This run uses the IHP SG13G2 PDK with a modified .lib file. The gates' delay, capacitance and power values were changed, so the results differ from those of the original IHP SG13G2. The other PDK files (.lef, .gds, wire RC) are unchanged.

$ cat src/rtl/otter_ctrl_pkg.sv
// otter_ctrl_pkg: shared state type and default timing constants for the OTTER run controller
package otter_ctrl_pkg;
    typedef enum logic [2:0] {
        RST_HOLD = 3'd0,
        HALTED   = 3'd1,
        STEP     = 3'd2,
        RUNNING  = 3'd3
    } run_state_t;
    localparam int DEF_RST_CYCLES = 4;
    localparam int DEF_DB_CYCLES  = 1000000;
endpackage

$ cat src/rtl/button_debounce.sv
// button_debounce: 2-FF synchronizer, stability debounce and rising-edge pulse for one board button
//  clk, s_reset : clock, synchronous active-high reset
//  btn          : raw asynchronous bouncy button
//  pulse        : one-clk pulse when a press is accepted (registered)
module button_debounce
    import otter_ctrl_pkg::*;
#(
    parameter int DB_CYCLES = DEF_DB_CYCLES
) (
    input  logic clk,
    input  logic s_reset,
    input  logic btn,
    output logic pulse
);
    localparam int CW = DB_CYCLES > 1 ? $clog2(DB_CYCLES) : 1;
    logic [1:0]    sync;
    logic          level;
    logic [CW-1:0] cnt;
    logic          done;
    assign done = cnt == CW'(DB_CYCLES - 1);
    // level follows the synchronized input only after DB_CYCLES consecutive differing samples
    always_ff @(posedge clk) begin
        if (s_reset) begin
            sync  <= '0;
            level <= 1'b0;
            cnt   <= '0;
            pulse <= 1'b0;
        end else begin
            sync  <= {sync[0], btn};
            pulse <= 1'b0;
            if (sync[1] == level) begin
                cnt <= '0;
            end else if (done) begin
                level <= sync[1];
                cnt   <= '0;
                pulse <= sync[1];
            end else begin
                cnt <= cnt + CW'(1);
            end
        end
    end
endmodule

$ cat src/rtl/otter_run_ctrl.sv
// otter_run_ctrl: OTTER MCU run controller driving mcu_reset and a rate-selectable clock enable
//  clk, s_reset : clock, synchronous active-high reset
//  btn_run      : run/halt toggle button (raw)
//  btn_step     : single-step button (raw)
//  btn_init     : re-init button, re-runs the MCU reset hold (raw)
//  div_sel      : CE period exponent, period = 2**div_sel clk cycles
//  mcu_reset    : reset to the MCU (registered)
//  mcu_ce       : one-clk clock enable to the MCU (registered)
//  running      : high while RUNNING
//  state_o      : state encoding RST_HOLD=0 HALTED=1 STEP=2 RUNNING=3
module otter_run_ctrl
    import otter_ctrl_pkg::*;
#(
    parameter int RST_CYCLES = DEF_RST_CYCLES,
    parameter int DB_CYCLES  = DEF_DB_CYCLES,
    parameter bit START_RUN  = 1'b1,
    parameter int DIV_W      = 5
) (
    input  logic             clk,
    input  logic             s_reset,
    input  logic             btn_run,
    input  logic             btn_step,
    input  logic             btn_init,
    input  logic [DIV_W-1:0] div_sel,
    output logic             mcu_reset,
    output logic             mcu_ce,
    output logic             running,
    output logic [2:0]       state_o
);
    localparam int CNT_W  = 2 ** DIV_W;
    localparam int HOLD_W = $clog2(RST_CYCLES + 1);
    run_state_t       state, nxt;
    logic [HOLD_W-1:0] hold;
    logic [CNT_W-1:0]  div, div_max;
    logic [DIV_W-1:0]  sel_q;
    logic run_p, step_p, init_p, hold_last, wrap, sel_chg;
    button_debounce #(.DB_CYCLES(DB_CYCLES)) u_db_run  (.clk(clk), .s_reset(s_reset), .btn(btn_run),  .pulse(run_p));
    button_debounce #(.DB_CYCLES(DB_CYCLES)) u_db_step (.clk(clk), .s_reset(s_reset), .btn(btn_step), .pulse(step_p));
    button_debounce #(.DB_CYCLES(DB_CYCLES)) u_db_init (.clk(clk), .s_reset(s_reset), .btn(btn_init), .pulse(init_p));
    assign div_max   = (CNT_W'(1) << div_sel) - CNT_W'(1);
    assign wrap      = div == div_max;
    assign sel_chg   = div_sel != sel_q;
    assign hold_last = hold == HOLD_W'(RST_CYCLES - 1);
    assign state_o   = state;
    always_comb begin
        nxt = state;
        if (init_p) nxt = RST_HOLD;
        else case (state)
            RST_HOLD: if (hold_last) nxt = START_RUN ? RUNNING : HALTED;
            HALTED:   nxt = run_p ? RUNNING : step_p ? STEP : HALTED;
            STEP:     nxt = HALTED;
            RUNNING:  nxt = run_p ? HALTED : RUNNING;
            default:  nxt = RST_HOLD;
        endcase
    end
    // Outputs are computed from the next state so they change together with state_o.
    // On entry to RUNNING or a rate change the period restarts: only div_sel=0 fires immediately.
    always_ff @(posedge clk) begin
        sel_q <= div_sel;
        if (s_reset) begin
            state     <= RST_HOLD;
            hold      <= '0;
            div       <= '0;
            mcu_reset <= 1'b1;
            mcu_ce    <= 1'b1;
            running   <= 1'b0;
        end else begin
            state     <= nxt;
            hold      <= (state == RST_HOLD && nxt == RST_HOLD && !init_p) ? hold + HOLD_W'(1) : '0;
            div       <= (state == RUNNING && nxt == RUNNING && !sel_chg && !wrap) ? div + CNT_W'(1) : '0;
            mcu_reset <= nxt == RST_HOLD;
            mcu_ce    <= nxt == RST_HOLD || nxt == STEP ||
                         (nxt == RUNNING && ((state != RUNNING || sel_chg) ? div_sel == '0 : wrap));
            running   <= nxt == RUNNING;
        end
    end
endmodule

$ cat config.mk
export PLATFORM = ihp-sg13g2
export DESIGN_NAME = otter_run_ctrl
export DESIGN_NICKNAME = d
export VERILOG_FILES = /design/src/rtl/otter_ctrl_pkg.sv /design/src/rtl/button_debounce.sv /design/src/rtl/otter_run_ctrl.sv
export SDC_FILE = /design/constraint.sdc
export NUM_CORES = 1
export LEC_CHECK = 0
export ABC_AREA = 1
export ABC_CLOCK_PERIOD_IN_PS = 8800
export BUFFER_PORTS_ARGS = -buffer_cell sg13g2_buf_4
export CORE_ASPECT_RATIO = 0.9
export CORE_UTILIZATION = 44
export CTS_BUF_LIST = sg13g2_buf_2
export CTS_CLUSTER_DIAMETER = 80
export CTS_CLUSTER_SIZE = 6
export DETAILED_ROUTE_END_ITERATION = 16
export LIB_FILES = /design/modified/sg13g2_stdcell_typ_1p20V_25C.lib
export SYNTH_ARGS = -nofsm -noshare
export SYNTH_HDL_FRONTEND = slang
export SYNTH_HIERARCHICAL = 1
export SYNTH_SLANG_ARGS = --single-unit
export TNS_END_PERCENT = 5
$ cat constraint.sdc
create_clock -name clk -period 8.8 [get_ports clk]
set_input_delay 1.32 -clock clk [delete_from_list [all_inputs] [get_ports clk]]
set_output_delay 1.32 -clock clk [all_outputs]
set_load 0.01 [all_outputs]
$ cat ihp-sg13g2_excerpts/config.mk
# Excerpt of ihp-sg13g2/config.mk
# The design's config.mk overrides what is set with ?=.
export DONT_USE_CELLS += \
sg13g2_lgcp_1 \
sg13g2_sighold \
sg13g2_slgcp_1 \
sg13g2_dfrbp_2
export IO_PLACER_V ?= Metal2
export IO_PLACER_H ?= Metal3
export CORE_MARGIN ?= 17.5
export PLACE_DENSITY ?= 0.65
export MIN_ROUTING_LAYER    ?= Metal2
export MAX_ROUTING_LAYER    ?= Metal5
$ cat ihp-sg13g2_excerpts/tech.lef
# Excerpt of ihp-sg13g2/lef/sg13g2_tech.lef
LAYER Metal2
  TYPE ROUTING ;
  DIRECTION VERTICAL ;
  PITCH 0.48 ;
  WIDTH 0.20 ;
END Metal2
LAYER Metal3
  TYPE ROUTING ;
  DIRECTION HORIZONTAL ;
  PITCH 0.42 ;
  WIDTH 0.20 ;
END Metal3
LAYER Metal4
  TYPE ROUTING ;
  DIRECTION VERTICAL ;
  PITCH 0.48 ;
  WIDTH 0.20 ;
END Metal4
LAYER Metal5
  TYPE ROUTING ;
  DIRECTION HORIZONTAL ;
  PITCH 0.42 ;
  WIDTH 0.20 ;
END Metal5
# Excerpt of ihp-sg13g2/lef/sg13g2_stdcell.lef
SITE CoreSite
  CLASS CORE ;
  SIZE 0.48 BY 3.78 ;
END CoreSite
$ cat ihp-sg13g2_excerpts/setRC.tcl
# Excerpt of ihp-sg13g2/setRC.tcl
# Resistance in kohm and capacitance in pF, per um of wire. Final timing uses extracted values instead.
set_layer_rc -layer Metal2 -resistance 2.53519E-03 -capacitance 1.69121E-04
set_layer_rc -layer Metal3 -resistance 1.54329E-03 -capacitance 1.82832E-04
set_layer_rc -layer Metal4 -resistance 6.31424E-04 -capacitance 1.66454E-04
set_layer_rc -layer Metal5 -resistance 6.84051E-04 -capacitance 8.57431E-05
set_wire_rc -signal -resistance 2.07259E-03 -capacitance 1.73072E-04
set_wire_rc -clock -resistance 2.48603E-03 -capacitance 1.44812E-04
$ cat ihp-sg13g2_excerpts/modified/cells.lib
/* modified .lib: these are not the original PDK's values */
/* An excerpt, not the whole library; the values are the modified ones that the flow read. It holds,
   for a selection of cell families, the type with the most instances after synthesis (run 1). Some
   cells of the worst setup path after layout (run 1) are included. Delay tables are given for some
   arcs of that path, cut to the rows and columns near its slews and loads. Further tables are
   examples, with their first few index points only. Everything else is left out. */
/* /design/modified/sg13g2_stdcell_typ_1p20V_25C.lib (modified) */
library (sg13g2_stdcell_typ_1p20V_25C) {
  delay_model : table_lookup;
  capacitive_load_unit (1,pf);
  leakage_power_unit : "1pW";
  time_unit : "1ns";
  voltage_unit : "1V";
  nom_voltage : 1.2;
  power_lut_template (POWER_7x7ds1) {
    variable_1 : input_transition_time;
    variable_2 : total_output_net_capacitance;
  }
  lu_table_template (TIMING_DELAY_7x7ds1) {
    variable_1 : input_net_transition;
    variable_2 : total_output_net_capacitance;
  }
  power_lut_template (passive_POWER_7x1ds1) {
    variable_1 : input_transition_time;
  }
  cell (sg13g2_a21oi_1) {
    area : 9.072;
    cell_leakage_power : 113.332;
    pin (Y) {
      direction : "output";
      function : "!((A1*A2)+B1)";
      timing () {
        related_pin : "A1";
        timing_sense : negative_unate;
        timing_type : combinational;
        cell_rise (TIMING_DELAY_7x7ds1) {
          index_1 ("0.0186, 0.0966, 0.174");
          index_2 ("0.001, 0.0234, 0.039");
          values ( \
            "0.0487866, 0.185851, 0.279485", \
            "0.0755537, 0.219608, 0.313684", \
            "0.0902061, 0.24799, 0.343262" \
          );
        }
      }
    }
    pin (A1) {
      direction : "input";
      capacitance : 0.00343587;
      rise_capacitance : 0.00340395;
      fall_capacitance : 0.00346779;
    }
    pin (A2) {
      direction : "input";
      capacitance : 0.00347642;
      rise_capacitance : 0.00352923;
      fall_capacitance : 0.0034236;
    }
    pin (B1) {
      direction : "input";
      capacitance : 0.00328125;
      rise_capacitance : 0.00336163;
      fall_capacitance : 0.00320088;
    }
  }
  cell (sg13g2_and2_1) {
    area : 9.072;
    cell_leakage_power : 140.362;
    pin (X) {
      direction : "output";
      function : "(A*B)";
    }
    pin (A) {
      direction : "input";
      capacitance : 0.0029748;
      rise_capacitance : 0.00297691;
      fall_capacitance : 0.00297267;
    }
    pin (B) {
      direction : "input";
      capacitance : 0.00296726;
      rise_capacitance : 0.00302971;
      fall_capacitance : 0.00290481;
    }
  }
  cell (sg13g2_and3_2) {
    area : 12.7008;
    pin (X) {
      direction : "output";
      function : "(A*B*C)";
      timing () {
        related_pin : "B";
        timing_sense : positive_unate;
        timing_type : combinational;
        cell_rise (TIMING_DELAY_7x7ds1) {
          index_1 ("0.0966, 0.174");
          index_2 ("0.001, 0.0468, 0.078");
          values ( \
            "0.15512, 0.24536, 0.291276", \
            "0.181274, 0.273001, 0.319112" \
          );
        }
      }
    }
    pin (A) {
      direction : "input";
      capacitance : 0.00298872;
      rise_capacitance : 0.00298435;
      fall_capacitance : 0.00299308;
    }
    pin (B) {
      direction : "input";
      capacitance : 0.00295303;
      rise_capacitance : 0.00300787;
      fall_capacitance : 0.0028982;
    }
    pin (C) {
      direction : "input";
      capacitance : 0.00295757;
      rise_capacitance : 0.00302557;
      fall_capacitance : 0.00288957;
    }
  }
  cell (sg13g2_buf_1) {
    area : 7.2576;
    cell_leakage_power : 66.1902;
    pin (X) {
      direction : "output";
      function : "A";
      timing () {
        related_pin : "A";
        timing_sense : positive_unate;
        timing_type : combinational;
        cell_rise (TIMING_DELAY_7x7ds1) {
          index_1 ("0.0186, 0.0966, 0.174");
          index_2 ("0.001, 0.0234");
          values ( \
            "0.0501979, 0.116468", \
            "0.083804, 0.15072", \
            "0.104826, 0.172487" \
          );
        }
      }
    }
    pin (A) {
      direction : "input";
      capacitance : 0.0027387;
      rise_capacitance : 0.0027742;
      fall_capacitance : 0.0027032;
    }
  }
  cell (sg13g2_dfrbpq_1) {
    area : 48.9888;
    cell_leakage_power : 581.988;
    pin (Q) {
      direction : "output";
      function : "IQ";
      timing () {
        related_pin : "CLK";
        timing_sense : non_unate;
        timing_type : rising_edge;
        cell_rise (TIMING_DELAY_7x7ds1) {
          index_1 ("0.0186, 0.0966");
          index_2 ("0.0234, 0.039, 0.0648");
          values ( \
            "0.274729, 0.328441, 0.41756", \
            "0.32203, 0.375886, 0.464561" \
          );
        }
      }
    }
    pin (CLK) {
      direction : "input";
      capacitance : 0.0026035;
      rise_capacitance : 0.00279119;
      fall_capacitance : 0.00238453;
      internal_power () {
        rise_power (passive_POWER_7x1ds1) {
          index_1 ("0.0186, 0.0966");
          values ( \
            "0.00695948, 0.00671611" \
          );
        }
      }
    }
    pin (D) {
      direction : "input";
      capacitance : 0.00133444;
      rise_capacitance : 0.00132496;
      fall_capacitance : 0.00134394;
    }
    pin (RESET_B) {
      direction : "input";
      capacitance : 0.00478146;
      rise_capacitance : 0.00479079;
      fall_capacitance : 0.00477368;
    }
    ff (IQ,IQN) {
      clear : "RESET_B'";
      clocked_on : "CLK";
      next_state : "D";
    }
  }
  cell (sg13g2_inv_1) {
    area : 5.4432;
    cell_leakage_power : 75.6038;
    pin (Y) {
      direction : "output";
      function : "!(A)";
      timing () {
        related_pin : "A";
        timing_sense : negative_unate;
        timing_type : combinational;
        cell_rise (TIMING_DELAY_7x7ds1) {
          index_1 ("0.0186, 0.0966, 0.174");
          index_2 ("0.001, 0.0234");
          values ( \
            "0.0191252, 0.0789541", \
            "0.0370451, 0.118462", \
            "0.0459971, 0.149758" \
          );
        }
      }
      internal_power () {
        related_pin : "A";
        rise_power (POWER_7x7ds1) {
          index_1 ("0.0186, 0.0966, 0.174");
          index_2 ("0.001, 0.0234, 0.039");
          values ( \
            "0.000895838, 0.00115199, 0.00114847", \
            "0.000895573, 0.0010094, 0.00105463", \
            "0.00100383, 0.000976538, 0.00100386" \
          );
        }
      }
    }
    pin (A) {
      direction : "input";
      capacitance : 0.0028101;
      rise_capacitance : 0.00286082;
      fall_capacitance : 0.0027594;
    }
  }
  cell (sg13g2_nand3_1) {
    area : 9.072;
    cell_leakage_power : 57.542;
    pin (Y) {
      direction : "output";
      function : "!(A*B*C)";
      timing () {
        related_pin : "A";
        timing_sense : negative_unate;
        timing_type : combinational;
        cell_fall (TIMING_DELAY_7x7ds1) {
          index_1 ("0.0186, 0.0966, 0.174, 0.3294");
          index_2 ("0.001, 0.0234, 0.039");
          values ( \
            "0.0672123, 0.275772, 0.418158", \
            "0.106214, 0.332134, 0.475331", \
            "0.131019, 0.386063, 0.532094", \
            "0.165463, 0.476147, 0.63667" \
          );
        }
      }
    }
    pin (A) {
      direction : "input";
      capacitance : 0.00305256;
      rise_capacitance : 0.00309068;
      fall_capacitance : 0.00301443;
    }
    pin (B) {
      direction : "input";
      capacitance : 0.00319006;
      rise_capacitance : 0.0033018;
      fall_capacitance : 0.00307831;
    }
    pin (C) {
      direction : "input";
      capacitance : 0.00315792;
      rise_capacitance : 0.00328627;
      fall_capacitance : 0.00302958;
    }
  }
  cell (sg13g2_nor2_1) {
    area : 7.2576;
    cell_leakage_power : 100.337;
    pin (Y) {
      direction : "output";
      function : "!(A+B)";
      internal_power () {
        related_pin : "B";
        rise_power (POWER_7x7ds1) {
          index_1 ("0.0186, 0.0966, 0.174");
          index_2 ("0.001, 0.0234, 0.039");
          values ( \
            "0.00180351, 0.00214083, 0.00214286", \
            "0.00173615, 0.00193633, 0.001965", \
            "0.00186057, 0.00191847, 0.00193384" \
          );
        }
      }
    }
    pin (A) {
      direction : "input";
      capacitance : 0.00322312;
      rise_capacitance : 0.00319291;
      fall_capacitance : 0.00325333;
    }
    pin (B) {
      direction : "input";
      capacitance : 0.0030942;
      rise_capacitance : 0.00317234;
      fall_capacitance : 0.00301606;
    }
  }
  cell (sg13g2_nor2b_1) {
    area : 9.072;
    pin (Y) {
      direction : "output";
      function : "!(A+!B_N)";
      timing () {
        related_pin : "A";
        timing_sense : negative_unate;
        timing_type : combinational;
        cell_rise (TIMING_DELAY_7x7ds1) {
          index_1 ("0.0186, 0.0966, 0.174");
          index_2 ("0.001, 0.0234");
          values ( \
            "0.0480379, 0.2286", \
            "0.0792256, 0.27657", \
            "0.0960382, 0.322051" \
          );
        }
      }
    }
    pin (A) {
      direction : "input";
      capacitance : 0.00309889;
      rise_capacitance : 0.00317722;
      fall_capacitance : 0.00302055;
    }
    pin (B_N) {
      direction : "input";
      capacitance : 0.00240189;
      rise_capacitance : 0.0024339;
      fall_capacitance : 0.00236988;
    }
  }
  cell (sg13g2_o21ai_1) {
    area : 9.072;
    cell_leakage_power : 107.644;
    pin (Y) {
      direction : "output";
      function : "!((A1+A2)*B1)";
      timing () {
        related_pin : "A2";
        timing_sense : negative_unate;
        timing_type : combinational;
        cell_fall (TIMING_DELAY_7x7ds1) {
          index_1 ("0.0186, 0.0966, 0.174");
          index_2 ("0.001, 0.0234");
          values ( \
            "0.0373563, 0.126989", \
            "0.0594373, 0.160304", \
            "0.0715077, 0.187769" \
          );
        }
      }
    }
    pin (A1) {
      direction : "input";
      capacitance : 0.0043493;
      rise_capacitance : 0.00446879;
      fall_capacitance : 0.00422981;
    }
    pin (A2) {
      direction : "input";
      capacitance : 0.00430937;
      rise_capacitance : 0.00455053;
      fall_capacitance : 0.00406822;
    }
    pin (B1) {
      direction : "input";
      capacitance : 0.00414042;
      rise_capacitance : 0.00425651;
      fall_capacitance : 0.00402434;
    }
  }
  cell (sg13g2_or2_1) {
    area : 9.072;
    cell_leakage_power : 118.342;
    pin (X) {
      direction : "output";
      function : "(A+B)";
      timing () {
        related_pin : "A";
        timing_sense : positive_unate;
        timing_type : combinational;
        cell_rise (TIMING_DELAY_7x7ds1) {
          index_1 ("0.0186, 0.0966, 0.174");
          index_2 ("0.001, 0.0234, 0.039");
          values ( \
            "0.0766587, 0.166384, 0.225453", \
            "0.127201, 0.217638, 0.276779", \
            "0.159796, 0.251415, 0.3105" \
          );
        }
      }
    }
    pin (A) {
      direction : "input";
      capacitance : 0.00274031;
      rise_capacitance : 0.00272982;
      fall_capacitance : 0.00275079;
    }
    pin (B) {
      direction : "input";
      capacitance : 0.0025498;
      rise_capacitance : 0.00260735;
      fall_capacitance : 0.00249225;
    }
  }
  cell (sg13g2_tiehi) {
    area : 7.2576;
    cell_leakage_power : 33.6783;
    pin (L_HI) {
      direction : "output";
      function : "1";
    }
  }
  cell (sg13g2_xnor2_1) {
    area : 14.5152;
    cell_leakage_power : 186.976;
    pin (Y) {
      direction : "output";
      function : "!(A^B)";
      timing () {
        related_pin : "A";
        timing_sense : non_unate;
        timing_type : combinational;
        cell_rise (TIMING_DELAY_7x7ds1) {
          index_1 ("0.0186, 0.0966");
          index_2 ("0.001, 0.0234");
          values ( \
            "0.0707149, 0.24234", \
            "0.106519, 0.284158" \
          );
        }
      }
    }
    pin (A) {
      direction : "input";
      capacitance : 0.00702724;
      rise_capacitance : 0.00706873;
      fall_capacitance : 0.00698575;
    }
    pin (B) {
      direction : "input";
      capacitance : 0.00636039;
      rise_capacitance : 0.00638701;
      fall_capacitance : 0.00633376;
    }
  }
}
The following results are with the modified .lib, not the original.
### Word-level counts from Yosys, hierarchy flattened

Cells that the tools add are included.

| word-level totals | value |
|---|---|
| word-level logic and storage cells | 82 |
| flip-flop bits (word level) | 118 |
| output and inout bits | 6 |
| bits of input ports | 10 |

| operators by class | value |
|---|---|
| multiplexer cells | 7 |
| shift operators | 1 |
| bitwise operators | 8 |
| equal/unequal tests | 15 |
| $add $sub $neg | 6 |
| reductions and logical operators | 26 |

Operators with widths:

| kind | count |
|---|---|
| $add A20 B1 Y20 const B | 3 |
| $eq A20 B20 Y1 const B | 3 |
| $add A32 B1 Y32 const B | 1 |
| $eq A32 B32 Y1 | 1 |
| $shl A1 B5 Y32 const A | 1 |
| $sub A32 B2 Y32 const B | 1 |
| $reduce_or A3 Y1 | 6 |
| $eq A3 B2 Y1 const B | 5 |
| $pmux W3 S4 | 1 |
| $not A1 Y1 | 8 |
| $logic_and A1 B1 Y1 | 6 |
| $logic_not A3 Y1 | 2 |
| $mux W2 | 3 |
| $mux W3 | 2 |
| $reduce_and A2 Y1 | 3 |
| $logic_not A5 Y1 | 1 |
| $ne A5 B5 Y1 | 1 |
| $reduce_or A2 Y1 | 2 |
| $add A3 B1 Y3 const B | 1 |
| $eq A1 B1 Y1 | 3 |
| $eq A3 B1 Y1 const B | 1 |
| $logic_not A1 Y1 | 3 |
| $logic_or A1 B1 Y1 | 3 |
| $ne A3 B2 Y1 const B | 1 |
| $mux W1 | 1 |

### Longest topological paths before layout

Gate-level depths: netlist (run 1).

| logic depth | value |
|---|---|
| word-level depth | 10 |
| mapped depth | 19 |
| depth with buffers taken out | 17 |

### By module

The synthesis (run 1) kept the hierarchy.

By module, submodules not included:

| module | seq. area each (um^2) | area an instance (um^2) | times used | cells each |
|---|---|---|---|---|
| button_debounce | 1175.7 | 2015.8 | 3 | 123 |
| otter_run_ctrl | 2204.5 | 4693.8 | 1 | 336 |

### Worst setup path after synthesis (run 1)

No wires, ideal clock.

| path | value |
|---|---|
| path kind | reg-to-reg |
| start | register div[0] |
| end | register div[31] |
| cell stages (with the launch flop) | 16 |
| library setup time | 155 ps |
| arrival time | 3204 ps |
| setup slack | 5441 ps |
| required time | 8645 ps |
| buffers on the path | 0 |
| period minus slack after synthesis | 3359 ps |
| cells stage by stage | dfrbpq_1 > and3_2 > nand3_1 > nor3_2 > nand3_1 > nor3_2 > nand3_1 > nor3_2 > nand3_1 > nor3_2 > nand3_1 > nor3_2 > nand3_1 > nor3_2 > o21ai_1 > nor2b_1 |

| between the ends | value |
|---|---|
| word-level cells in the longest chain between the ends | 5 |
| elaborated cells on any way between the ends | 6 |
| those cells by class | 1 x add/sub; 1 x eq/ne; 1 x bitwise; 3 x reduce/logical |

Ends and longest elaborated chain:

| item | line | text |
|---|---|---|
| from (decl) | otter_run_ctrl.sv:34 | `logic [CNT_W-1:0] div, div_max;` |
| from (signal assigned) | otter_run_ctrl.sv:70 | `div <= (state == RUNNING && nxt == RUNNING && !sel_chg && !wrap) ? div + CNT_W'(1) : '0;` |
| branches (longest 5 deep; another with $add A32 B1 Y32) | -- |  |

Several ways; the timed one is not identified.
A chain may end at the register's enable or synchronous reset.

### Final worst setup path (run 1)

Ends and elaborated chain as after synthesis.

### Cells and area after synthesis (run 1), for the excerpt's cell types

Instances and area:

| cell type | count | area of all instances (um^2) |
|---|---|---|
| nor2_1 | 133 | 965.3 |
| inv_1 | 118 | 642.3 |
| dfrbpq_1 | 117 | 5731.7 |
| o21ai_1 | 46 | 417.3 |
| a21oi_1 | 40 | 362.9 |
| nand3_1 | 32 | 290.3 |
| and2_1 | 17 | 154.2 |
| xnor2_1 | 11 | 159.7 |
| nor2b_1 | 11 | 99.8 |
| buf_1 | 7 | 50.8 |
| and3_2 | 4 | 50.8 |
| tiehi | 4 | 29.0 |
| or2_1 | 1 | 9.1 |
| types not in the excerpt (14) | 164 | 1778.0 |
| total | 705 | 10741.2 |

### Worst setup path after layout (run 1), arc by arc

Loads are pin plus wire capacitance. Wire resistance can move a delay away from a plain table lookup.

| launch | value |
|---|---|
| path kind | reg-to-reg |
| clock arrival at the launching flip-flop | 0.4182 ns |

Arc by arc:

| cell type | arc | edge in and out | input wire delay (ns) | input slew (ns) | fanout | load capacitance (pF) | arc delay (ns) | output arrival (ns) |
|---|---|---|---|---|---|---|---|---|
| dfrbpq_1 | CLK->Q | rise->rise | 0.0000 | 0.0434 | 6 | 0.0265 | 0.3001 | 0.7184 |
| and3_2 | B->X | rise->rise | 0.0002 | 0.1402 | 4 | 0.0179 | 0.2034 | 0.9219 |
| nand3_1 | A->Y | rise->fall | 0.0003 | 0.0628 | 2 | 0.0114 | 0.1905 | 1.1127 |
| nor3_2 | C->Y | fall->rise | 0.0002 | 0.1836 | 4 | 0.0184 | 0.2355 | 1.3483 |
| nand3_1 | A->Y | rise->fall | 0.0002 | 0.2216 | 3 | 0.0138 | 0.2974 | 1.6460 |
| nor3_2 | C->Y | fall->rise | 0.0001 | 0.2513 | 6 | 0.0266 | 0.3167 | 1.9628 |
| nand3_1 | A->Y | rise->fall | 0.0003 | 0.3005 | 2 | 0.0119 | 0.3050 | 2.2681 |
| nor3_2 | C->Y | fall->rise | 0.0001 | 0.2504 | 3 | 0.0130 | 0.2160 | 2.4842 |
| nand3_1 | A->Y | rise->fall | 0.0001 | 0.1933 | 3 | 0.0151 | 0.2996 | 2.7839 |
| nor3_2 | C->Y | fall->rise | 0.0002 | 0.2553 | 3 | 0.0146 | 0.2289 | 3.0129 |
| nand3_1 | A->Y | rise->fall | 0.0001 | 0.2058 | 5 | 0.0253 | 0.4223 | 3.4352 |
| nor3_2 | C->Y | fall->rise | 0.0003 | 0.3695 | 3 | 0.0143 | 0.2552 | 3.6907 |
| nand3_1 | A->Y | rise->fall | 0.0002 | 0.2242 | 3 | 0.0157 | 0.3209 | 4.0118 |
| nor3_2 | C->Y | fall->rise | 0.0002 | 0.2723 | 1 | 0.0054 | 0.1638 | 4.1758 |
| o21ai_1 | A2->Y | rise->fall | 0.0000 | 0.1430 | 1 | 0.0072 | 0.0970 | 4.2728 |
| nor2b_1 | A->Y | fall->rise | 0.0001 | 0.0746 | 1 | 0.0023 | 0.0814 | 4.3544 |

| at the end point | value |
|---|---|
| arrival time | 4.3544 ns |
| required time | 9.0699 ns |
| setup slack | 4.7156 ns |

The following results are with the modified .lib, not the original.
==> results by group, run 1 <==
Drt
  – Routed len/inst: 18.7 um
  – Via-per-instance ratio: 5.46
  – Via count: 4,888
  – Wire length on Metal2: 8830 um
  – Residual DRC: 0
  – Post-route ant nets: 0
  – Final wirelength: 16,700 um
  – DR WL Metal3: 7460 um
  – Detailed Routing Iterations Pass 1: 4
  – Metal4 wire len: 427 um
  – Starting DRT DRC Count: 275

CTS
  – CTS Buf Count: 49
  – CTS tree: built
  – Worst-Skew Late Latency: 450 ps
  – Post-CTS setup buffer count: 0
  – Clk slew on worst S/H paths: 50 ps
  – Htree depth: 5
  – Post-CTS sizing: 0
  – CTS Hold Buffers Added: 0
  – Clk sink count: 117
  – Clk root buf: buf_2
  – Clk buf depth: 3

Synthesis
  – Synth unique cells: 27
  – Area of the mapped netlist: 10,700 um2
  – Cells after Synth: 705
  – #FFs+latches synth: 117
  – Syn Area/Cell: 15.2 um2
  – Sequential fraction of the synthesis area: 53.4%
  – Synth Warn #: 6

Global route
  – GRT Total Usage: 6.34%
  – Initial antenna violation count: 0
  – Number of global-route vias before repair: 4,855
  – GR Overflow Total: 0
  – Pin count of the biggest net entering global routing: 17
  – Global-route wire length before repair: 28,000 um

Worst setup path
  – Critical Path AT: 4350 ps
  – Worst Setup End Kind: flip-flop
  – CP Max Fanout: 6
  – Worst Path Required: 9070 ps
  – Critical path type: reg2reg
  – Crit start category: flip-flop

Timing
  – Fin. Hold Viols: 0
  – Final setup fails: 0
  – Tcrit/Tclk final: 46.4%
  – Slew margin rel.: 82.1%
  – Max-fanout violation count: 1
  – Max Clk Rate: 245 MHz
  – Clock skew: 36.3 ps
  – Setup TNS: 0 ps
  – Slew Limit Fails: 0
  – Fin crit period: 4080 ps
  – Worst Max-Slew Pin Slew: 448 ps
  – RSZ-0062 raised after global routing: no

Power
  – Worst VDD drop: 1.14 mV
  – PD cells: 62.6 nW/um2
  – P_leak: 483 nW

Die
  – Initial Utilization: 45.6%
  – Number of well taps: 0
  – Row cnt: 38
  – Horiz. Die Dim: 200 um
  – Io pins: 16
  – Core area: 23,600 um2
  – Die ar.: 36,600 um2
  – Die height: 183 um

Final layout
  – Fin util: 52.1%
  – Ant diodes: 0
  – Commonest non-fill, non-tap cell in the layout: nor2_1
  – Synth-to-Final Area Change: 14.4%
  – Layout Nets: 896
  – Fraction of layout cells with a size suffix above 1: 10.4%
  – Finished layout cell area: 12,300 um2
  – Commonest non-fill, non-tap cells in the layout: nor2_1, inv_1, dfrbpq_1, tiehi, nor3_1

Status
  – Failing checks: fanout limit
  – Status: finished with violations

Job
  – Max Cap Violations: 0

Min path
  – Hold WC Path Type: reg2reg

Placement
  – Placed instance area: 11,800 um2
  – Gp weighted congestion: 0.460
  – I/O Buffers: 14
  – Dpl hpwl: 12,700 um
==> final cells by class <==
type / instances / area, um2
Fill cell: 1389 / 11300
Sequential cell: 117 / 5730
Multi-Input combinational cell: 457 / 4270
Tie cell: 118 / 856
Inverter: 118 / 642
Clock buffer: 49 / 445
Timing Repair Buffer: 25 / 283
Clock inverter: 11 / 59.9
==> sequential cells by signal (all words and copies together) (netlist names), 2 cells and up <==
name,flops
div,32
u_db_init/sync,2
sel_q,5
u_db_step/cnt,20
hold,3
u_db_run/sync,2
u_db_run/cnt,20
u_db_step/sync,2
state_o,2
u_db_init/cnt,20
==> kinds of logic (layout without fill, tap and decap cells) <==
| group | Yosys count | count (layout) | share of synthesized area, % |
|---|---|---|---|
| AND/OR/NAND/NOR | 346 | 346 | 29.1 |
| AO/OA/AOI/OAI | 92 | 92 | 8.01 |
| flip-flops | 117 | 117 | 53.4 |
| other | 5 | 118 | 0.338 |
| buffers and inverters | 126 | 203 | 6.59 |
| XOR/XNOR | 19 | 19 | 2.57 |
==> routing by layer <==
| metal | global-route usage (%) | part of all wire (%) | up-vias |
|---|---|---|---|
| Metal1 | - | - | 2647 |
| Metal2 | 15.1 | 53 | 2130 |
| Metal3 | 10.6 | 45 | 102 |
| Metal4 | 0 | 2.6 | 9 |
| Metal5 | 0 | 0.15 | - |
==> through the flow <==
step                hold slack, ps  std cells  total power [mW]  setup WS, ps
floorplan                      298        818             0.492          5440
global placement               299        835             0.507          4790
detailed placement             305        835             0.508          4800
CTS                            318        895             0.773          4770
global route                   329        895             0.810          4220
finish                         314        895             0.769          4720
==> report_power, final <==
group | total, mW | switching (mW) | internal (mW)
sequential | 0.462 | 0.00400 | 0.458
clock | 0.266 | 0.140 | 0.126
combinational | 0.0403 | 0.0263 | 0.0140
==> synth_stat cells <==
library cell	n	share of area [%]
nor2b_1	11	0.93
a221oi_1	4	0.54
or2_1	1	0.084
o21ai_1	46	3.9
xnor2_1	11	1.5
tiehi	4	0.27
buf_1	7	0.47
xor2_1	8	1.1
a21oi_1	40	3.4
nor3_2	26	4.0
nand3b_1	4	0.47
and3_1	4	0.47
nor4_1	6	0.61
and4_1	3	0.41
tielo	1	0.068
and2_1	17	1.4
nor2_1	133	9.0
dfrbpq_1	117	53
nand2_1	29	2.0
nand3_1	32	2.7
buf_4	1	0.14
and3_2	4	0.47
a22oi_1	2	0.20
inv_1	118	6.0
nand2b_1	2	0.17
nor3_1	60	5.1
nand4_1	14	1.4
==> final timing paths <==
check	start	to	slack, ps	cells past startpoint
setup / recovery	div[0]	div[31]	4720	15
hold / removal	u_db_run/sync[0]	u_db_run/sync[1]	310	1
setup reg to reg	div[0]	div[31]	4720	15
hold reg to reg	u_db_run/sync[0]	u_db_run/sync[1]	310	1
==> critical path, cell delays in order (launching register included) <==
cell and delay (ps):
dfrbpq_1 300, and3_2 200, nand3_1 190, nor3_2 240, nand3_1 300, nor3_2 320
nand3_1 300, nor3_2 220, nand3_1 300, nor3_2 230, nand3_1 420, nor3_2 260
nand3_1 320, nor3_2 160, o21ai_1 100, nor2b_1 80
Note: power is estimated with default switching activity, not from simulation.
==> run 2: changes to the inputs <==
--- a/config.mk
+++ b/config.mk
@@ -5,8 +5,8 @@
 export SDC_FILE = /design/constraint.sdc
 export NUM_CORES = 1
 export LEC_CHECK = 0
-export ABC_AREA = 1
-export ABC_CLOCK_PERIOD_IN_PS = 8800
+export ABC_AREA = 0
+export ABC_CLOCK_PERIOD_IN_PS = 4200
 export BUFFER_PORTS_ARGS = -buffer_cell sg13g2_buf_4
 export CORE_ASPECT_RATIO = 0.9
 export CORE_UTILIZATION = 44
==> constraint.sdc (replaced) <==
create_clock -name clk -period 4.2 [get_ports clk]
set_input_delay 0.63 -clock clk [delete_from_list [all_inputs] [get_ports clk]]
set_output_delay 0.63 -clock clk [all_outputs]
set_load 0.01 [all_outputs]
The following results are with the modified .lib, not the original.
==> run 2 against run 1 <==
The run still ends with fanout limit unresolved. Wire length is 9.2% higher. Combinational power grew to 3.1 times the previous value. Critical path depth shrank 4. First-iteration DRC count is 29% lower. Worst hold slack got worse by 11 ps. Largest cell class unchanged.
==> results by group, run 2 <==
Synthesis
  – Synth top cells by count: dfrbpq_1, nor2_1, xnor2_1
  – Main synth FF type: dfrbpq_1
  – Simple-gate share of the synthesized area: 27.7% (-1.5 points)
  – Cells after Synth: 683 (-3.1%)
  – Synth top area cells: dfrbpq_1, xnor2_1, nor2_1
  – Top cell type's share of synthesized area: 50.0% (-3.3 points)
  – Synth Warn #: 6 (unchanged)
  – Most numerous cell in the Yosys netlist: dfrbpq_1
  – Fraction of synthesized area in multiplexers: 0.475% (+0.48 points)
  – Area of the mapped netlist: 11,500 um2 (+6.7%)
  – Compound-Gate Fraction of Synth Area: 4.70% (-3.3 points)
  – Syn Area/Cell: 16.8 um2 (+10%)
  – Synth unique cells: 36 (+33%)
  – Sequential fraction of the synthesis area: 50.0% (-3.3 points)
  – XOR/XNOR share of the synthesized area: 12.7% (+10 points)
  – #FFs+latches synth: 117 (unchanged)
  – Largest family of logic cells by synthesized area: simple AND/OR/NAND/NOR gates
  – Area leader, netlist: dfrbpq_1

Final layout
  – Layout Nets: 878 (-2.0%)
  – Layout Cells excl Fill: 877 (-2.0%)
  – Fraction of layout cells with a size suffix above 1: 9.35% (-1.0 points)
  – Synth-to-Final Area Change: 12.8%
  – Ant diodes: 0 (unchanged)
  – Max reg flops: 32 (unchanged)
  – Commonest non-fill, non-tap cells in the layout: dfrbpq_1, tiehi, nor2_1
  – Register with the most flip-flops: div

Global route
  – Initial antenna violation count: 0 (unchanged)
  – Global-route wire length before repair: 30,800 um (+10%)
  – Pin count of the biggest net entering global routing: 17 (unchanged)
  – Number of global-route vias before repair: 5,123 (+5.5%)
  – GR Overflow Total: 0 (unchanged)
  – GRT Total Usage: 6.62% (+0.27 points)

Worst setup path
  – Worst Path Required: 4480 ps (-4590 ps)
  – Critical Path AT: 3150 ps (-1200 ps)
  – Critical path's slowest cell: nor4_1
  – CP max stage delay: 480 ps (+60 ps)
  – Critical path type: in2reg
  – CP Max Fanout: 8 (+2)
  – Crit start category: primary input
  – Crit path max-delay family: simple AND/OR/NAND/NOR gates
  – Worst Setup End Kind: flip-flop
  – Most used cell, CP: buf_1
  – Buf/Inv on CP: 4 (+4)
  – Crit-path cells: buf_4, buf_1, nor4_1, xor2_1, nand3_1, a221oi_1, nand4_1, o21ai_1, buf_2, buf_1, nor2_1

CTS
  – Clk slew on worst S/H paths: 50 ps (about the same)
  – Post-CTS sizing: 0 (unchanged)
  – Post-CTS setup buffer count: 0 (unchanged)
  – CTS tree: built
  – Clk buf depth: 3 (unchanged)
  – Worst-Skew Late Latency: 450 ps (about the same)
  – Clk sink count: 117 (unchanged)
  – CTS Hold Buffers Added: 0 (unchanged)
  – CTS Buf Count: 49 (unchanged)
  – Htree depth: 5 (unchanged)
  – Clk root buf: buf_2

Timing
  – Slew Limit Fails: 0 (unchanged)
  – WHS: 304 ps (-10.5 ps)
  – RSZ-0062 raised after global routing: no
  – Fin. Hold Viols: 0 (unchanged)
  – Worst Max-Slew Pin Slew: 667 ps (+219 ps)
  – Setup TNS: 0 ps (unchanged)
  – Final setup fails: 0 (unchanged)
  – Tcrit/Tclk final: 68.2%
  – Clock skew: 14.9 ps (-21.4 ps)
  – Fin crit period: 2860 ps
  – Max Clk Rate: 349 MHz
  – Max-fanout violation count: 1 (unchanged)
  – Slew margin rel.: 73.4% (-8.7 points)

Die
  – Number of well taps: 0 (unchanged)
  – Die ar.: 38,600 um2 (+5.4%)
  – Initial Utilization: 44.7% (-0.83 points)
  – Die height: 188 um (+2.7%)
  – Horiz. Die Dim: 205 um (+2.7%)
  – Core area: 25,600 um2 (+8.6%)
  – Io pins: 16 (unchanged)
  – Row cnt: 40 (+5.3%)

Drt
  – Routed len/inst: 20.8 um (+11%)
  – Final wirelength: 18,300 um (+9.2%)
  – Post-route ant nets: 0 (unchanged)
  – Via count: 4,949 (+1.2%)
  – Detailed Routing Iterations Pass 1: 4 (unchanged)
  – Via-per-instance ratio: 5.64 (+3.3%)
  – Starting DRT DRC Count: 194 (-29%)
  – Residual DRC: 0 (unchanged)

Power
  – PD cells: 129 nW/um2 (+110%)
  – Worst VDD drop: 2.35 mV (+110%)
  – Logic pwr share: 7.4% (+2.2 points)
  – Clock power frac: 33.6% (-1.0 points)
  – P_leak: 534 nW (+10%)
  – Int Pwr: 1.28 mW (+110%)
  – Switching Power: 0.385 mW (+130%)
  – Register share of total power: 59.0% (-1.1 points)
  – Sw Ratio: 23.1% (+0.98 points)

Placement
  – I/O Buffers: 14 (unchanged)
  – Gp weighted congestion: 0.499 (+8.5%)
  – Placed Instances: 817 (-2.2%)
  – Dpl hpwl: 13,600 um (+6.9%)

Min path
  – Hold WC Path Type: in2reg

Status
  – Status: finished with violations
  – Failing checks: fanout limit

Job
  – Max Cap Violations: 0 (unchanged)
## run 2: stage by stage
stage,total power [mW],utilization [%],setup slack (ps),instance area (um2)
2_1_floorplan,1.07,-,1630,12300
3_3_place_gp,1.12,48.5,906,12400
3_5_place_dp,1.12,48.5,909,12400
4_1_cts,1.68,50.5,1390,12900
5_1_grt,1.75,50.5,1080,12900
6_report,1.67,50.5,1340,12900
## run 2: per-layer routing
layer   up-vias  track usage (%)  routed length [um]
Metal5        -                0                  53
Metal4        5            0.159                 735
Metal3      107             10.6                8020
Metal2     2196             16.3                9460
Metal1     2641                -                   -
## run 2: logic make-up (layout without fill, tap and decap cells)
family          after synthesis  in the layout
flops                       117            117
other cells                   5            118
xor+xnor                    100            100
buf+inv                      58            139
simple gates                345            345
mux                           3              3
compound gates               55             55
## run 2: final cells by class
class,count,area [um2]
Clock buffer,49,445
Clock inverter,11,59.9
Fill cell,1507,12700
Inverter,32,174
Multi-Input combinational cell,503,5210
Sequential cell,117,5730
Tie cell,118,856
Timing Repair Buffer,47,445
## run 2: power by group through the flow
stage	registers (mW)	logic (mW)	clock network [mW]
2_1_floorplan	0.995	0.0745	0
3_3_place_gp	0.997	0.120	0
3_5_place_dp	0.998	0.122	0
4_1_cts	0.984	0.122	0.575
5_1_grt	0.985	0.139	0.630
6_report	0.984	0.124	0.560
## run 2: final timing paths
check	start	end	slack, ps	depth (start not counted)
worst min register to register	u_db_run/sync[0]	u_db_run/sync[1]	330	1
worst max-delay path	div_sel[2]	div[29]	1340	11
worst max register to register	div[1]	div[27]	1370	7
worst min-delay path	div_sel[2]	sel_q[2]	300	1
## run 2: worst register-to-register path, delay by kind of cell, from the launching register on
kind	cells	stage delay, ps
AND/OR/NAND/NOR	6	2110
flip-flops	1	370
XOR/XNOR	1	200
==> run 3: changes to the inputs <==
--- a/config.mk
+++ b/config.mk
@@ -6,7 +6,7 @@
 export NUM_CORES = 1
 export LEC_CHECK = 0
 export ABC_AREA = 0
-export ABC_CLOCK_PERIOD_IN_PS = 4200
+export ABC_CLOCK_PERIOD_IN_PS = 2500
 export BUFFER_PORTS_ARGS = -buffer_cell sg13g2_buf_4
 export CORE_ASPECT_RATIO = 0.9
 export CORE_UTILIZATION = 44
==> constraint.sdc (replaced) <==
create_clock -name clk -period 2.5 [get_ports clk]
set_input_delay 0.375 -clock clk [delete_from_list [all_inputs] [get_ports clk]]
set_output_delay 0.375 -clock clk [all_outputs]
set_load 0.01 [all_outputs]
The following results are with the modified .lib, not the original.
==> run 3 against run 2 <==
The run still ends with fanout limit unresolved. Non-clock buffer count rose by 24. Combinational power rose by 71%. Count of clock-buffer cells in the layout did not move. Flip-flop and latch count did not move. Highest routed layer is now Metal4. Largest power group unchanged. Design area rose by 1.6%. Wire length fell by 0.52%.
==> results by group, run 3 (same netlist as run 2, synthesis figures left out) <==
Worst setup path
  – Crit-path cells: dlygate4sd3_1, buf_4, buf_2, buf_1, nand2b_1, mux2_1, nand3b_1, a221oi_1, nand4_1, o21ai_1, buf_2, buf_1, nor2_1
  – Critical Path AT: 2680 ps (-470 ps)
  – Reg2Reg Depth: 8 (+1)
  – Reg-to-Reg Start: div[11]
  – CP Max Fanout: 8 (unchanged)
  – Critical path type: in2reg
  – Worst Path Required: 2790 ps (-1690 ps)
  – Worst Setup End Kind: flip-flop
  – Crit start category: primary input
  – Critical path's slowest cell: dlygate4sd3_1
  – R2R setup slack: 330 ps (-1040 ps)
  – R2r endpoint: div[31]
  – CP max stage delay: 350 ps (-130 ps)

Die
  – Core area: 25,600 um2 (unchanged)
  – Horiz. Die Dim: 205 um (unchanged)
  – Initial Utilization: 44.7% (unchanged)
  – Number of well taps: 0 (unchanged)
  – Die ar.: 38,600 um2 (unchanged)
  – Io pins: 16 (unchanged)
  – Die height: 188 um (unchanged)
  – Row cnt: 40 (unchanged)

Timing
  – Max-fanout violation count: 1 (unchanged)
  – Clock skew: 14.6 ps (-0.355 ps)
  – Worst Max-Slew Pin Slew: 534 ps (-133 ps)
  – Fin. Hold Viols: 0 (unchanged)
  – Slew Limit Fails: 0 (unchanged)
  – Fin crit period: 2390 ps
  – WHS: 118 ps (-186 ps)
  – Tcrit/Tclk final: 95.7%
  – RSZ-0062 raised after global routing: no
  – Max Clk Rate: 418 MHz
  – Slew margin rel.: 78.7% (+5.3 points)
  – Setup TNS: 0 ps (unchanged)
  – Final setup fails: 0 (unchanged)

CTS
  – CTS Buf Count: 49 (unchanged)
  – Clk sink count: 117 (unchanged)
  – Clk buf depth: 3 (unchanged)
  – Htree depth: 5 (unchanged)
  – Clk slew on worst S/H paths: 50 ps (about the same)
  – Worst-Skew Late Latency: 450 ps (about the same)
  – Post-CTS sizing: 0 (unchanged)
  – Clk root buf: buf_2
  – CTS tree: built

Drt
  – Top Layer Used: Metal4
  – Via count: 4,923 (-0.53%)
  – DR WL Metal3: 7990 um (-0.44%)
  – Residual DRC: 0 (unchanged)
  – Wire length on Metal2: 9530 um (+0.72%)
  – Metal4 wire len: 662 um (-9.9%)
  – Starting DRT DRC Count: 339 (+75%)
  – Detailed Routing Iterations Pass 1: 4 (unchanged)
  – Final wirelength: 18,200 um (-0.52%)
  – Via-per-instance ratio: 5.46 (-3.2%)
  – Routed len/inst: 20.2 um (-3.2%)
  – Post-route ant nets: 0 (unchanged)

Job
  – Max Cap Violations: 0 (unchanged)

Global route
  – Global-route wire length before repair: 30,100 um (-2.5%)
  – GR Overflow Total: 0 (unchanged)
  – Pin count of the biggest net entering global routing: 17 (unchanged)
  – Number of global-route vias before repair: 5,053 (-1.4%)
  – GRT Total Usage: 6.52% (-0.096 points)
  – Initial antenna violation count: 0 (unchanged)

Final layout
  – Register with the most flip-flops: div
  – Fraction of layout cells with a size suffix above 1: 9.99% (+0.64 points)
  – Ant diodes: 0 (unchanged)
  – Layout Cells excl Fill: 901 (+2.7%)
  – Commonest non-fill, non-tap cells in the layout: dfrbpq_1, tiehi, nor2_1
  – Layout Nets: 902 (+2.7%)
  – Synth-to-Final Area Change: 14.7%
  – Max reg flops: 32 (unchanged)

Min path
  – Critical hold path startpoint: btn_run
  – Hold WC Path Type: in2reg
  – Hold Path Stages: 2 (+1)
  – Hold Path Sink: u_db_run/sync[0]

Placement
  – Placed Instances: 838 (+2.6%)
  – Gp weighted congestion: 0.509 (+2.0%)
  – Dpl hpwl: 13,700 um (+0.93%)
  – I/O Buffers: 14 (unchanged)

Power
  – P_leak: 535 nW (+0.13%)
  – Worst VDD drop: 2.45 mV (+4.2%)
  – PD cells: 213 nW/um2 (+65%)

Status
  – Status: finished with violations
  – Failing checks: fanout limit
==> run 3: cell types whose count changed in the layout (fill, tap and decap cells not counted), sizes merged <==
cell         before  now
buf              96  118
dlygate4sd3       0    2
==> run 3: layer usage <==
| metal | GRT usage (%) | up-vias |
|---|---|---|
| Metal1 | - | 2692 |
| Metal2 | 16.1 | 2116 |
| Metal3 | 10.5 | 115 |
| Metal5 | 0 | - |
| Metal4 | 0 | 0 |
==> run 3: critical path, delay by kind of cell <==
family / cells / cell delay [ps]
AO/OA/AOI/OAI: 2 / 400
buffers and inverters: 6 / 1020
multiplexers: 1 / 170
AND/OR/NAND/NOR: 4 / 720
==> run 3: per-stage QoR <==
stage               utilization (%)  setup WS (ps)  total power [mW]  area [um2]
floorplan                         -            189              1.80       12300
global placement               49.2           23.2              1.88       12600
detailed placement             49.2         0.0904              1.88       12600
CTS                            51.1            162              2.81       13100
global route                   51.3           32.9              2.95       13100
finish                         51.3            108              2.79       13100
==> run 3: report_power, final <==
group,total [mW],switching [mW],internal (mW)
clock network,0.930,0.485,0.444
logic,0.212,0.124,0.0880
registers,1.65,0.0259,1.63
total,2.79,0.635,2.16
==> run 3: final cells by class <==
cell class / instances / area, um2
Fill cell: 1448 / 12500
Clock inverter: 11 / 59.9
Inverter: 32 / 174
Sequential cell: 117 / 5730
Multi-Input combinational cell: 503 / 5210
Timing Repair Buffer: 71 / 657
Tie cell: 118 / 856
Clock buffer: 49 / 445
==> run 3: worst max path at each step <==
stage          startpoint       to  slack [ps]  depth (start not counted)
3_3_place_gp   div_sel[1]  div[18]          20                         11
6_report       div_sel[4]  div[16]         110                         13
2_1_floorplan  div_sel[2]  div[23]         190                         10
3_5_place_dp   div_sel[1]  div[18]        0.09                         12
5_1_grt        div_sel[4]  div[18]          30                         13
4_1_cts            div[3]  div[26]         160                          8
==> run 3: timing repair <==
item | 4_1_cts | 5_1_grt
hold endpoints to repair | 0 | 2
hold buffers | 0 | 2
setup endpoints to repair | 0 | 2
setup buffers | 0 | 1
